## src/rtl/if_fetch_unit.sv

```systemverilog
// Instruction-fetch stage: owns the PC, fetches words over a req/ack handshake and presents a
// registered PC/instruction pair to IF/ID, with stall holding, a one-entry skid and branch squashing.
module if_fetch_unit #(
  parameter int                ADDR_W   = 32,
  parameter int                INST_W   = 32,
  parameter logic [ADDR_W-1:0] RESET_PC = {ADDR_W{1'b0}}
) (
  input  logic              clk,
  input  logic              rst,
  input  logic              stall_i,
  input  logic              branch_flag_i,
  input  logic [ADDR_W-1:0] branch_target_i,
  output logic              imem_req_o,
  output logic [ADDR_W-1:0] imem_addr_o,
  input  logic              imem_ack_i,
  input  logic [INST_W-1:0] imem_rdata_i,
  output logic [ADDR_W-1:0] if_pc_o,
  output logic [INST_W-1:0] if_inst_o,
  output logic              if_valid_o
);

  localparam logic [1:0] ST_IDLE = 2'd0;
  localparam logic [1:0] ST_REQ  = 2'd1;
  localparam logic [1:0] ST_HOLD = 2'd2;

  localparam logic [ADDR_W-1:0] PC_STEP  = {{(ADDR_W-3){1'b0}}, 3'b100};
  localparam logic [ADDR_W-1:0] TGT_MASK = {{(ADDR_W-2){1'b1}}, 2'b00};

  logic [1:0]        state_r,    state_s;
  logic [ADDR_W-1:0] pc_r,       pc_s;
  logic [ADDR_W-1:0] addr_r,     addr_s;
  logic              req_r,      req_s;
  logic              discard_r,  discard_s;
  logic              skid_vld_r, skid_vld_s;
  logic [ADDR_W-1:0] skid_pc_r,  skid_pc_s;
  logic [INST_W-1:0] skid_inst_r, skid_inst_s;
  logic [ADDR_W-1:0] out_pc_r,   out_pc_s;
  logic [INST_W-1:0] out_inst_r, out_inst_s;
  logic              out_vld_r,  out_vld_s;
  logic              ack_s;
  logic              new_req_s;
  logic [ADDR_W-1:0] tgt_s;

  assign ack_s = imem_ack_i & (state_r == ST_REQ);
  assign tgt_s = branch_target_i & TGT_MASK;

  // Next-state, PC, skid and presented-output computation; a branch overrides everything else.
  always_comb begin
    state_s     = state_r;
    pc_s        = pc_r;
    discard_s   = discard_r;
    skid_vld_s  = skid_vld_r;
    skid_pc_s   = skid_pc_r;
    skid_inst_s = skid_inst_r;
    out_pc_s    = out_pc_r;
    out_inst_s  = out_inst_r;
    out_vld_s   = out_vld_r;

    case (state_r)
      ST_IDLE: begin
        state_s    = ST_REQ;
        out_vld_s  = 1'b0;
        out_inst_s = {INST_W{1'b0}};
      end
      ST_REQ: begin
        if (ack_s && discard_r) begin
          // Response to a fetch issued before a redirect: drop it, pc already holds the target.
          discard_s = 1'b0;
          if (!stall_i) begin
            out_vld_s  = 1'b0;
            out_inst_s = {INST_W{1'b0}};
          end else begin
            out_vld_s  = out_vld_r;
          end
        end else if (ack_s) begin
          pc_s = pc_r + PC_STEP;
          if (stall_i) begin
            state_s = ST_HOLD;
            if (out_vld_r) begin
              skid_vld_s  = 1'b1;
              skid_pc_s   = pc_r;
              skid_inst_s = imem_rdata_i;
            end else begin
              out_vld_s  = 1'b1;
              out_pc_s   = pc_r;
              out_inst_s = imem_rdata_i;
            end
          end else begin
            out_vld_s  = 1'b1;
            out_pc_s   = pc_r;
            out_inst_s = imem_rdata_i;
          end
        end else begin
          if (!stall_i) begin
            out_vld_s  = 1'b0;
            out_inst_s = {INST_W{1'b0}};
          end else begin
            out_vld_s  = out_vld_r;
          end
        end
      end
      ST_HOLD: begin
        if (!stall_i) begin
          state_s = ST_REQ;
          if (skid_vld_r) begin
            skid_vld_s = 1'b0;
            out_vld_s  = 1'b1;
            out_pc_s   = skid_pc_r;
            out_inst_s = skid_inst_r;
          end else begin
            out_vld_s  = 1'b0;
            out_inst_s = {INST_W{1'b0}};
          end
        end else begin
          state_s = ST_HOLD;
        end
      end
      default: begin
        state_s    = ST_IDLE;
        out_vld_s  = 1'b0;
        out_inst_s = {INST_W{1'b0}};
      end
    endcase

    if (branch_flag_i) begin
      pc_s       = tgt_s;
      state_s    = ST_REQ;
      skid_vld_s = 1'b0;
      out_vld_s  = 1'b0;
      out_inst_s = {INST_W{1'b0}};
      // An unanswered request cannot be withdrawn, so its eventual response is marked for dropping.
      if ((state_r == ST_REQ) && !ack_s) begin
        discard_s = 1'b1;
      end else begin
        discard_s = 1'b0;
      end
    end else begin
      discard_s = discard_s;
    end
  end

  // Request address only moves when a new request begins; it stays put across wait states.
  always_comb begin
    new_req_s = (state_s == ST_REQ) && ((state_r != ST_REQ) || ack_s);
    req_s     = (state_s == ST_REQ);
    if (new_req_s) begin
      addr_s = pc_s;
    end else begin
      addr_s = addr_r;
    end
  end

  // State and output registers with synchronous reset.
  always_ff @(posedge clk) begin
    if (rst) begin
      state_r     <= ST_IDLE;
      pc_r        <= RESET_PC;
      addr_r      <= RESET_PC;
      req_r       <= 1'b0;
      discard_r   <= 1'b0;
      skid_vld_r  <= 1'b0;
      skid_pc_r   <= {ADDR_W{1'b0}};
      skid_inst_r <= {INST_W{1'b0}};
      out_pc_r    <= {ADDR_W{1'b0}};
      out_inst_r  <= {INST_W{1'b0}};
      out_vld_r   <= 1'b0;
    end else begin
      state_r     <= state_s;
      pc_r        <= pc_s;
      addr_r      <= addr_s;
      req_r       <= req_s;
      discard_r   <= discard_s;
      skid_vld_r  <= skid_vld_s;
      skid_pc_r   <= skid_pc_s;
      skid_inst_r <= skid_inst_s;
      out_pc_r    <= out_pc_s;
      out_inst_r  <= out_inst_s;
      out_vld_r   <= out_vld_s;
    end
  end

  assign imem_req_o  = req_r;
  assign imem_addr_o = addr_r;
  assign if_pc_o     = out_pc_r;
  assign if_inst_o   = out_inst_r;
  assign if_valid_o  = out_vld_r;

endmodule
```

## config.mk

```make
export PLATFORM = asap7
export DESIGN_NAME = if_fetch_unit
export DESIGN_NICKNAME = d
export VERILOG_FILES = /design/src/rtl/if_fetch_unit.sv
export SDC_FILE = /design/constraint.sdc
export NUM_CORES = 1
export LEC_CHECK = 0
export ABC_AREA = 1
export BUFFER_PORTS_ARGS = -buffer_cell BUFx3_ASAP7_75t_R
export CELL_PAD_IN_SITES_DETAIL_PLACEMENT = 0
export CELL_PAD_IN_SITES_GLOBAL_PLACEMENT = 2
export CORE_ASPECT_RATIO = 0.6
export CORE_UTILIZATION = 36
export CORNER = TC
export DETAILED_ROUTE_END_ITERATION = 10
export GPL_TIMING_DRIVEN = 1
export PLACE_DENSITY_LB_ADDON = 0.1
export SKIP_CTS_REPAIR_TIMING = 1
export SLEW_MARGIN = 10
export SYNTH_ARGS = -nofsm -noshare
export SYNTH_HDL_FRONTEND = slang
export SYNTH_SLANG_ARGS = --single-unit
```

## constraint.sdc

```tcl
# times in ps, capacitances in fF
create_clock -name clk -period 534 [get_ports clk]
set_input_delay 106.8 -clock clk [delete_from_list [all_inputs] [get_ports clk]]
set_output_delay 106.8 -clock clk [all_outputs]
set_load 2 [all_outputs]
```

==> results.yml, run 1 <==
clock_tree:
  clkLatencyLatePin_ps: 82
  cts_tree: "built"
  htree_levels: 4
  cts-buffers-inserted: 17
  clock_tree.root_cell: "BUFx8_ASAP7_75t_R"
  clk_path_buf_depth: 2
  cts.sink_count: 197
  clkTransAtPathRegs_ps: 15
flow_run:
  maxCapViolCount: 0
timing:
  fin_crit_ps: 396
  count_of_pins_over_their_slew_limit: 0
  period_share_pct: 74.2
  fin_tns_setup_ps: 0
  rsz0062_at_grt: "false"
  relSlewSlack_pct: 29.3
  achievable-frequency_ghz: 2.52
  finalSetupViolCount: 0
  whs_ps: 45.5
  timing_worst_slew_pin_value_ps: 226
  skew_ps: 8.61
  finalHoldViolations: 0
power_and_ir_drop:
  ir_worst_vdd_mv: 3.19
  combinationalPowerShare_pct: 14.2
  pwr-share-seq_pct: 42.2
  power_per_cell_area_mw_per_mm2: 6510
  switching_share_pct: 27.0
  sw_pwr_uw: 305
  power.clock.fraction_pct: 43.6
  p_leak_uw: 0.166
  intPower_uw: 822
yosys:
  postSynthNetCount: 1306
  synth.ff_latch_count: 197
  synth_warnings: 1
  synth_cell_type_count: 33
  synth-main-ff-cell: "DFFHQNx1_ASAP7_75t_R"
  top_area_cells_in_the_synthesized_netlist: "DFFHQNx1_ASAP7_75t_R (38%), OA21x2_ASAP7_75t_R (9.3%), NOR2x1_ASAP7_75t_R (7.1%), NAND2x1_ASAP7_75t_R (6.2%), AOI21x1_ASAP7_75t_R (6.2%)"
  cell_accounting_for_the_most_synthesized_area: "DFFHQNx1_ASAP7_75t_R"
  yosysMostFrequentCell: "DFFHQNx1_ASAP7_75t_R"
  synth_top_cells_by_count: "DFFHQNx1_ASAP7_75t_R (197), INVx1_ASAP7_75t_R (194), OA21x2_ASAP7_75t_R (137)"
  ys_seq_area_share_pct: 38.1
  mappedNetlistArea_um2: 151
  async_flop_share_pct: 0
  post_synth_inst_count: 1237
  share_of_the_synthesized_area_in_the_top_cell_type_pct: 38.1
  postSynthAreaPerCell_um2: 0.122
detailed_routing:
  routed-wl-m4_um: 186
  m2_length_mm: 1.86
  detailedRoute.firstIterationViolations: 163
  route.top_layer_used: "M5"
  detailedRoute.firstPassIterationCount: 4
  dr_wl_m3_mm: 1.37
  drt.antenna.violating_nets: 0
  detail_route.wl_per_cell_um: 2.36
  detailroute.via_count: 10500
  drt_wl_total_mm: 3.56
  drc_errors: 0
  via_per_inst: 6.96
worst_hold_path:
  worstHoldStart: "stall_i"
  min_path_cells: 2
  holdCritPathClass: "in2reg"
  worst_hold_path.endpoint: "state_r[1]$_SDFF_PP0_"
outcome:
  run_status: "completed"
cells_and_area:
  area_delta_synth_final_pct: 14.7
  post_route_cells_drive_above_1_share_pct: 35.8
  antenna_diode_count: 0
  nets: 1418
setup_path:
  required_time_at_the_endpoint_of_the_critical_path_ps: 599
  timing.setup.critical_path_class: "reg2reg"
  critical_path.reg2reg.endpoint: "if_pc_o[17]$_SDFFE_PP0P_"
  r2r-start: "state_r[0]$_SDFF_PP0_"
  timing.critical_path.to_type: "flip-flop"
  critical_path_arrival_ps: 461
  crit_path_start_kind: "flip-flop"
  crit_path_max_fanout: 64
  rr_worst_depth: 9
  reg2reg_slack_ps: 138
placed_design:
  final_weighted_congestion_in_routability_driven_placement: 0.547
  detailedPlacementHpwl_mm: 2.49
  port_buffers: 164
die:
  initial_cell_density_of_the_core_pct: 36.5
  num_io_pins: 167
  core_area_um2: 414
  dieArea_um2: 508
  die_w_um: 28.4
  rows: 58
  die_height_um: 17.9
grt:
  first_pass_grt_wire_length_mm: 5.36
  largest_net_degree_at_the_start_of_global_routing: 113
  grt_remaining_overflow: 0
  grt.total_usage_pct: 8.52
  first_global_vias: 9639
## metrics by stage
| step | utilization [%] | instance area, um2 | instances | power [uW] | setup slack [ps] |
|---|---|---|---|---|---|
| finish | 41.8 | 173 | 1508 | 1130 | 138 |
| global route | 41.8 | 173 | 1508 | 1160 | 127 |
| CTS | 41.8 | 173 | 1508 | 1140 | 165 |
| detailed placement | 39.8 | 165 | 1476 | 651 | 109 |
| global placement | 39.8 | 165 | 1476 | 651 | 109 |
| floorplan | - | 151 | 1237 | 603 | 204 |
## state kept, by name (all words and copies together) (netlist names)
register / cells
discard_r: 1
if_inst_o: 32
if_pc_o: 32
if_valid_o: 1
imem_addr_o: 32
pc_r: 32
skid_inst_r: 32
skid_pc_r: 32
skid_vld_r: 1
state_r: 2
## routing by layer
layer  vias up  global-route usage (%)
M1        4217                       -
M6           0                       0
M2        5756                    23.7
M7           -                       0
M5           0                    2.54
M4         139                    2.55
M3         381                    13.6
## worst max path at each step
stage	end	cells after the start	startpoint	slack, ps
after floorplan	if_inst_o[1]$_SDFFE_PP0P_	10	stall_i	204
after global placement	if_pc_o[16]$_SDFFE_PP0P_	8	imem_ack_i	109
after detailed placement	if_pc_o[21]$_SDFFE_PP0P_	8	imem_ack_i	109
after CTS	if_inst_o[24]$_SDFFE_PP0P_	6	state_r[1]$_SDFF_PP0_	165
after global routing	if_pc_o[13]$_SDFFE_PP0P_	9	state_r[0]$_SDFF_PP0_	127
final	if_pc_o[17]$_SDFFE_PP0P_	9	state_r[0]$_SDFF_PP0_	138
## critical path, stage by stage, from the launching register on
cell and delay [ps]:
DFFHQNx1_ASAP7_75t_R 72, INVx4_ASAP7_75t_R 18, NAND2x2_ASAP7_75t_R 26, NOR2x2_ASAP7_75t_R 36, NAND2x2_ASAP7_75t_R 37, NAND2x1_ASAP7_75t_R 22
AND4x1_ASAP7_75t_R 23, BUFx6f_ASAP7_75t_R 29, AOI21x1_ASAP7_75t_R 32, OA21x2_ASAP7_75t_R 27
## power by group through the flow
stage | clock network [uW] | logic [uW] | registers [uW]
global route | 513 | 169 | 476
global placement | 0 | 161 | 490
CTS | 499 | 162 | 477
floorplan | 0 | 116 | 487
detailed placement | 0 | 161 | 490
finish | 491 | 160 | 476
## cells by family (layout without fill, tap and decap cells)
group / count (synthesis) / in the layout / synth area share (%)
compound gates: 371 / 371 / 26.7
xor+xnor: 19 / 19 / 2.02
buf+inv: 283 / 408 / 10.2
flops: 197 / 197 / 38.1
simple gates: 367 / 367 / 23.0
## layout make-up
class / instances / area, um2
Clock buffer: 23 / 6.93
Sequential cell: 197 / 57.4
Multi-Input combinational cell: 757 / 78.1
Timing Repair Buffer: 180 / 16.2
Inverter: 196 / 8.68
Tap cell: 146 / 4.26
Fill cell: 2230 / 240
Clock inverter: 9 / 1.52
## layout by cell type, fill, tap and decap left out, types with 2 or more instances in the layout
cell type             count
NOR3x1_ASAP7_75t_R        5
AND2x4_ASAP7_75t_R        9
XNOR2x2_ASAP7_75t_R       5
INVx5_ASAP7_75t_R         4
AND3x1_ASAP7_75t_R       33
NAND2x2_ASAP7_75t_R       3
OA211x2_ASAP7_75t_R      51
INVx1_ASAP7_75t_R       193
NOR2x1_ASAP7_75t_R      123
NOR2x2_ASAP7_75t_R        3
INVx3_ASAP7_75t_R         2
AND2x2_ASAP7_75t_R       48
AOI22x1_ASAP7_75t_R       5
BUFx4f_ASAP7_75t_R        2
OA21x2_ASAP7_75t_R      137
DFFHQNx1_ASAP7_75t_R    197
OAI21x1_ASAP7_75t_R      37
BUFx6f_ASAP7_75t_R        3
AO32x1_ASAP7_75t_R       17
AOI21x1_ASAP7_75t_R      80
OR4x1_ASAP7_75t_R        17
BUFx3_ASAP7_75t_R       175
BUFx24_ASAP7_75t_R        3
XOR2x2_ASAP7_75t_R       14
BUFx10_ASAP7_75t_R        2
AO21x1_ASAP7_75t_R       42
OR2x2_ASAP7_75t_R         2
INVx8_ASAP7_75t_R         3
NAND2x1_ASAP7_75t_R     107
NAND3x1_ASAP7_75t_R      15
BUFx16f_ASAP7_75t_R      16
(Power assumes the default switching activity.)
==> run 2, diff against run 1 <==
clock period = 410 ps   (was 534 ps; I/O delays follow)
==> run 2 against run 1 <==
  * Non-clock buffer count grew 15
  * Global-route usage increased by 0.079 points
  * Fmax shrank 0.32%
  * Combinational power is 32% higher
  * Die area unchanged
  * Sequential cell count unchanged
  * Clock skew is 1.3 ps lower
  * Wire length is 1.1% higher
  * Sequential power up 30%
  * First-iteration DRC count up 46%
  * Worst setup slack worse by 130 ps
  * Critical path type unchanged
  * Largest cell class unchanged
==> results.yml, run 2 (synthesis gave the netlist of run 1 again) <==
placed_design:
  final_weighted_congestion_in_routability_driven_placement: 0.561
  port_buffers: 164
  dpl_worst_slack_ps: 50.0
  detailedPlacementHpwl_mm: 2.54
power_and_ir_drop:
  power.clock.fraction_pct: 43.2
  intPower_uw: 1060
  p_leak_uw: 0.168
  sw_pwr_uw: 405
  design_power_total_uw: 1460
  power_per_cell_area_mw_per_mm2: 8350
  combinationalPowerShare_pct: 14.5
  ir_worst_vdd_mv: 3.71
  pwr-share-seq_pct: 42.3
  switching_share_pct: 27.7
timing:
  whs_ps: 24.1
  skew_ps: 7.31
  fin_crit_ps: 397
  finalSetupViolCount: 0
  timing_worst_slew_pin_value_ps: 234
  relSlewSlack_pct: 26.9
  count_of_pins_over_their_slew_limit: 0
  period_share_pct: 96.9
  rsz0062_at_grt: "false"
  fin_tns_setup_ps: 0
  finalHoldViolations: 0
  achievable-frequency_ghz: 2.52
  final_critical_path_setup_slack_ps: 12.6
clock_tree:
  clock_tree.root_cell: "BUFx8_ASAP7_75t_R"
  htree_levels: 4
  clkLatencyLatePin_ps: 82
  cts_tree: "built"
  cts.sink_count: 197
  clk_path_buf_depth: 2
  cts-buffers-inserted: 17
  clkTransAtPathRegs_ps: 14
cells_and_area:
  antenna_diode_count: 0
  area_delta_synth_final_pct: 16.1
  nets: 1433
  num-fill-cells: 2180
  layout_commonest_cell: "DFFHQNx1_ASAP7_75t_R"
  post_route_cells_drive_above_1_share_pct: 36.5
  most-common-layout-cells: "DFFHQNx1_ASAP7_75t_R (197), INVx1_ASAP7_75t_R (193), BUFx3_ASAP7_75t_R (191)"
worst_hold_path:
  holdCritPathClass: "in2reg"
die:
  num_io_pins: 167
  die_w_um: 28.4
  initial_cell_density_of_the_core_pct: 36.5
  rows: 58
  die_height_um: 17.9
  core_area_um2: 414
  dieArea_um2: 508
detailed_routing:
  detailroute.via_count: 10600
  detail_route.wl_per_cell_um: 2.36
  drt.antenna.violating_nets: 0
  drc_errors: 0
  detailedRoute.firstIterationViolations: 238
  via_per_inst: 6.96
  detailedRoute.firstPassIterationCount: 4
  drt_wl_total_mm: 3.60
flow_run:
  maxCapViolCount: 0
setup_path:
  timing.setup.critical_path_class: "reg2reg"
  critical_path_arrival_ps: 464
  required_time_at_the_endpoint_of_the_critical_path_ps: 477
  r2r-start: "state_r[0]$_SDFF_PP0_"
  timing.critical_path.to_type: "flip-flop"
  rr_worst_depth: 9
  crit_path_start_kind: "flip-flop"
  crit_path_max_fanout: 64
  critical_path.reg2reg.endpoint: "if_pc_o[14]$_SDFFE_PP0P_"
  reg2reg_slack_ps: 13
  worst_setup_path_endpoint: "if_pc_o[14]$_SDFFE_PP0P_"
  timing.critical_path.from: "state_r[0]$_SDFF_PP0_"
grt:
  largest_net_degree_at_the_start_of_global_routing: 113
  grt.total_usage_pct: 8.59
  first_pass_grt_wire_length_mm: 5.39
  first_global_vias: 9516
  grt_remaining_overflow: 0
outcome:
  run_status: "completed"
## run 2: routing by layer
layer	part of all wire, %	global-route usage (%)	routed length [um]	up-vias
M1	-	-	-	4247
M2	51	23.9	1830	5745
M3	39	13.8	1420	471
M4	6.1	2.58	219	139
M5	3.5	2.34	126	0
M6	0	0	0	0
M7	0	0	0	-
## run 2: worst min path at each step
stage                                       end  cells after the start               start  slack [ps]
after detailed placement     pc_r[0]$_SDFF_PP0_                      1  pc_r[0]$_SDFF_PP0_          66
after floorplan              pc_r[0]$_SDFF_PP0_                      1  pc_r[0]$_SDFF_PP0_          61
after global placement       pc_r[0]$_SDFF_PP0_                      1  pc_r[0]$_SDFF_PP0_          66
after global routing      state_r[1]$_SDFF_PP0_                      2             stall_i          19
final                     state_r[1]$_SDFF_PP0_                      2             stall_i          24
after CTS                 state_r[1]$_SDFF_PP0_                      2             stall_i          18
## run 2: layout make-up
class / count / area (um2) / area share, %
multi-input combinational: 757 / 78.1 / 44.6
sequential: 197 / 57.4 / 32.8
clock buffer: 21 / 6.50 / 3.71
clock inverter: 11 / 2.83 / 1.61
tap: 146 / 4.26 / 2.43
timing repair buffer: 195 / 17.4 / 9.94
inverter: 196 / 8.68 / 4.95
## run 2: worst max-delay path, cell delays in order (launching register included)
cell and delay (ps):
DFFHQNx1_ASAP7_75t_R 72, INVx4_ASAP7_75t_R 17, NAND2x2_ASAP7_75t_R 26, NOR2x2_ASAP7_75t_R 38
NAND2x2_ASAP7_75t_R 39, NAND2x1_ASAP7_75t_R 23, AND4x1_ASAP7_75t_R 23, BUFx10_ASAP7_75t_R 29
AOI21x1_ASAP7_75t_R 34, OA21x2_ASAP7_75t_R 27
## run 2: power groups by stage
stage / Clock (uW) / Sequential (uW) / Combinational, uW
2_1_floorplan: 0 / 634 / 151
3_3_place_gp: 0 / 638 / 213
3_5_place_dp: 0 / 638 / 213
4_1_cts: 644 / 620 / 214
5_1_grt: 661 / 620 / 224
6_report: 632 / 620 / 212
## run 2: per-stage QoR
| stage | cell area [um2] | util, % | cells |
|---|---|---|---|
| 2_1_floorplan | 151 | - | 1237 |
| 3_3_place_gp | 166 | 40.1 | 1491 |
| 3_5_place_dp | 166 | 40.1 | 1491 |
| 4_1_cts | 175 | 42.4 | 1523 |
| 5_1_grt | 175 | 42.4 | 1523 |
| 6_report | 175 | 42.4 | 1523 |
==> run 3, diff against run 2 <==
ABC_AREA = unset   (was 1)
==> run 3 against run 2 <==
  * Core utilization increased by 0.18 points
  * Cell count decreased by 12%
  * Die area decreased by 7.1%
  * Worst hold slack improved by 0.80 ps
  * Cell area decreased by 7.0%
  * Global-route usage increased by 0.33 points
  * Register-to-register slack improved by 7 ps
  * Count of clock-buffer cells in the layout decreased by 2
  * Area after synthesis decreased by 7.8%
  * Synthesized cell count decreased by 14%
  * Sequential power about the same
==> results.yml, run 3 <==
cells_and_area:
  post_route_cells_drive_above_1_share_pct: 39.8
  antenna_diode_count: 0
  sequential_cell_area_um2: 57.4
  most-common-layout-cells: "DFFHQNx1_ASAP7_75t_R (197), BUFx3_ASAP7_75t_R (192), INVx1_ASAP7_75t_R (168)"
  layout_commonest_cell: "DFFHQNx1_ASAP7_75t_R"
  nets: 1253
  num-fill-cells: 1990
  area_of_the_multi_input_gates_um2: 67.2
  area_delta_synth_final_pct: 17.0
  utilization_pct: 42.5
  final_design_area_no_fill_um2: 163
detailed_routing:
  drt.antenna.violating_nets: 0
  routed-wl-m4_um: 222
  drc_errors: 0
  drt_wl_total_mm: 3.49
  via_per_inst: 7.64
  detailroute.via_count: 10200
  detail_route.wl_per_cell_um: 2.61
  detailedRoute.firstPassIterationCount: 4
  dr_wl_m3_mm: 1.54
  detailedRoute.firstIterationViolations: 201
  m2_length_mm: 1.61
clock_tree:
  cts-buffers-inserted: 17
  clock_tree.root_cell: "BUFx8_ASAP7_75t_R"
  clkTransAtPathRegs_ps: 15
  clkLatencyLatePin_ps: 82
  clk_path_buf_depth: 2
  htree_levels: 4
  cts.sink_count: 197
  cts_tree: "built"
yosys:
  mappedNetlistArea_um2: 139
  yosysMostFrequentCell: "DFFHQNx1_ASAP7_75t_R"
  synth_top_cells_by_count: "DFFHQNx1_ASAP7_75t_R (197), INVx1_ASAP7_75t_R (169), OA211x2_ASAP7_75t_R (109)"
  top_area_cells_in_the_synthesized_netlist: "DFFHQNx1_ASAP7_75t_R (41%), OA211x2_ASAP7_75t_R (9.1%), NAND2x1_ASAP7_75t_R (5.9%), INVx1_ASAP7_75t_R (5.3%), AOI211x1_ASAP7_75t_R (4.5%)"
  postSynthAreaPerCell_um2: 0.131
  ys_seq_area_share_pct: 41.3
  postSynthNetCount: 1129
  share_of_the_synthesized_area_in_the_top_cell_type_pct: 41.3
  post_synth_inst_count: 1060
  synth_cell_type_count: 38
  synth-main-ff-cell: "DFFHQNx1_ASAP7_75t_R"
  synth.ff_latch_count: 197
  synth_warnings: 1
  async_flop_share_pct: 0
  cell_accounting_for_the_most_synthesized_area: "DFFHQNx1_ASAP7_75t_R"
setup_path:
  critical_path_arrival_ps: 448
  timing.setup.critical_path_class: "reg2reg"
  crit_path_start_kind: "flip-flop"
  required_time_at_the_endpoint_of_the_critical_path_ps: 468
  timing.critical_path.to_type: "flip-flop"
  crit_path_max_fanout: 32
placed_design:
  final_weighted_congestion_in_routability_driven_placement: 0.545
  placed_area_um2: 154
  detailedPlacementHpwl_mm: 2.32
  port_buffers: 164
timing:
  relSlewSlack_pct: 33.9
  count_of_pins_over_their_slew_limit: 0
  timing_worst_slew_pin_value_ps: 211
  rsz0062_at_grt: "false"
  whs_ps: 24.9
  finalSetupViolCount: 0
  fin_crit_ps: 390
  fin_tns_setup_ps: 0
  skew_ps: 7.64
  period_share_pct: 95.1
  achievable-frequency_ghz: 2.56
  finalHoldViolations: 0
grt:
  first_pass_grt_wire_length_mm: 5.31
  first_global_vias: 9473
  grt_remaining_overflow: 0
  largest_net_degree_at_the_start_of_global_routing: 83
  grt.total_usage_pct: 8.92
die:
  rows: 56
  die_height_um: 17.2
  num_io_pins: 167
  die_w_um: 27.4
  core_area_um2: 383
  dieArea_um2: 472
  initial_cell_density_of_the_core_pct: 36.4
flow_run:
  maxCapViolCount: 0
outcome:
  run_status: "completed"
worst_hold_path:
  holdCritPathClass: "in2reg"
power_and_ir_drop:
  power_per_cell_area_mw_per_mm2: 8740
  p_leak_uw: 0.149
  design_power_total_uw: 1420
  ir_worst_vdd_mv: 3.38
==> run 3: cell types whose count changed after synthesis, moves of 29 or more <==
cell and change:
AOI211x1_ASAP7_75t_R +36, AOI21x1_ASAP7_75t_R -57, NOR2x1_ASAP7_75t_R -97, OA211x2_ASAP7_75t_R +58, OA21x2_ASAP7_75t_R -113, OA33x2_ASAP7_75t_R +32
OAI21x1_ASAP7_75t_R -29, OAI22x1_ASAP7_75t_R +35
==> run 3: power by group <==
group,switching [uW],internal [uW]
logic,103,95.0
clock network,270,334
registers,19.8,602
total,392,1030
==> run 3: cell families (layout without fill, tap and decap cells) <==
kind of cell / after synthesis / after routing / share of synthesized area, %
compound gates: 338 / 338 / 29.9
buf+inv: 263 / 400 / 10.5
xor+xnor: 25 / 25 / 2.90
flops: 197 / 197 / 41.3
simple gates: 237 / 237 / 15.5
==> run 3: final timing paths <==
check	end	start	cells after the start	slack, ps
worst min register to register	if_pc_o[17]$_SDFFE_PP0P_	if_pc_o[17]$_SDFFE_PP0P_	1	58
worst min-delay path	pc_r[27]$_SDFF_PP0_	branch_target_i[27]	3	25
worst max-delay path	if_pc_o[24]$_SDFFE_PP0P_	state_r[1]$_SDFF_PP0_	7	20
worst max register to register	if_pc_o[24]$_SDFFE_PP0P_	state_r[1]$_SDFF_PP0_	7	20
==> run 3: routing by layer <==
| metal | GRT usage, % | vias up | share of wire (%) |
|---|---|---|---|
| M1 | - | 3907 | - |
| M2 | 22.8 | 5677 | 46 |
| M3 | 16.0 | 484 | 44 |
| M4 | 2.71 | 148 | 6.4 |
| M5 | 2.33 | 2 | 3.4 |
| M6 | 0 | 0 | 0 |
| M7 | 0 | - | 0 |
==> run 3: per-stage QoR <==
| stage | cells | setup slack [ps] |
|---|---|---|
| final | 1338 | 19.9 |
| after detailed placement | 1306 | 41.5 |
| after global placement | 1306 | 39.9 |
| after floorplan | 1060 | 72.3 |
| after global routing | 1338 | 7.09 |
| after CTS | 1338 | 29.8 |
==> run 3: area by class of cell <==
class                           instances  area share, %
Multi-Input combinational cell        600           41.3
Clock inverter                         13           1.83
Timing Repair Buffer                  198           10.9
Inverter                              170           4.59
Clock buffer                           19           3.65
Tap cell                              141           2.52
Sequential cell                       197           35.3
==> run 3: critical path, cell delays in order (launching register included) <==
cell	delay, ps
DFFHQNx1_ASAP7_75t_R	66
INVx1_ASAP7_75t_R	46
BUFx3_ASAP7_75t_R	45
AND2x2_ASAP7_75t_R	36
AOI21x1_ASAP7_75t_R	15
OA22x2_ASAP7_75t_R	58
OA211x2_ASAP7_75t_R	67
AOI211x1_ASAP7_75t_R	16
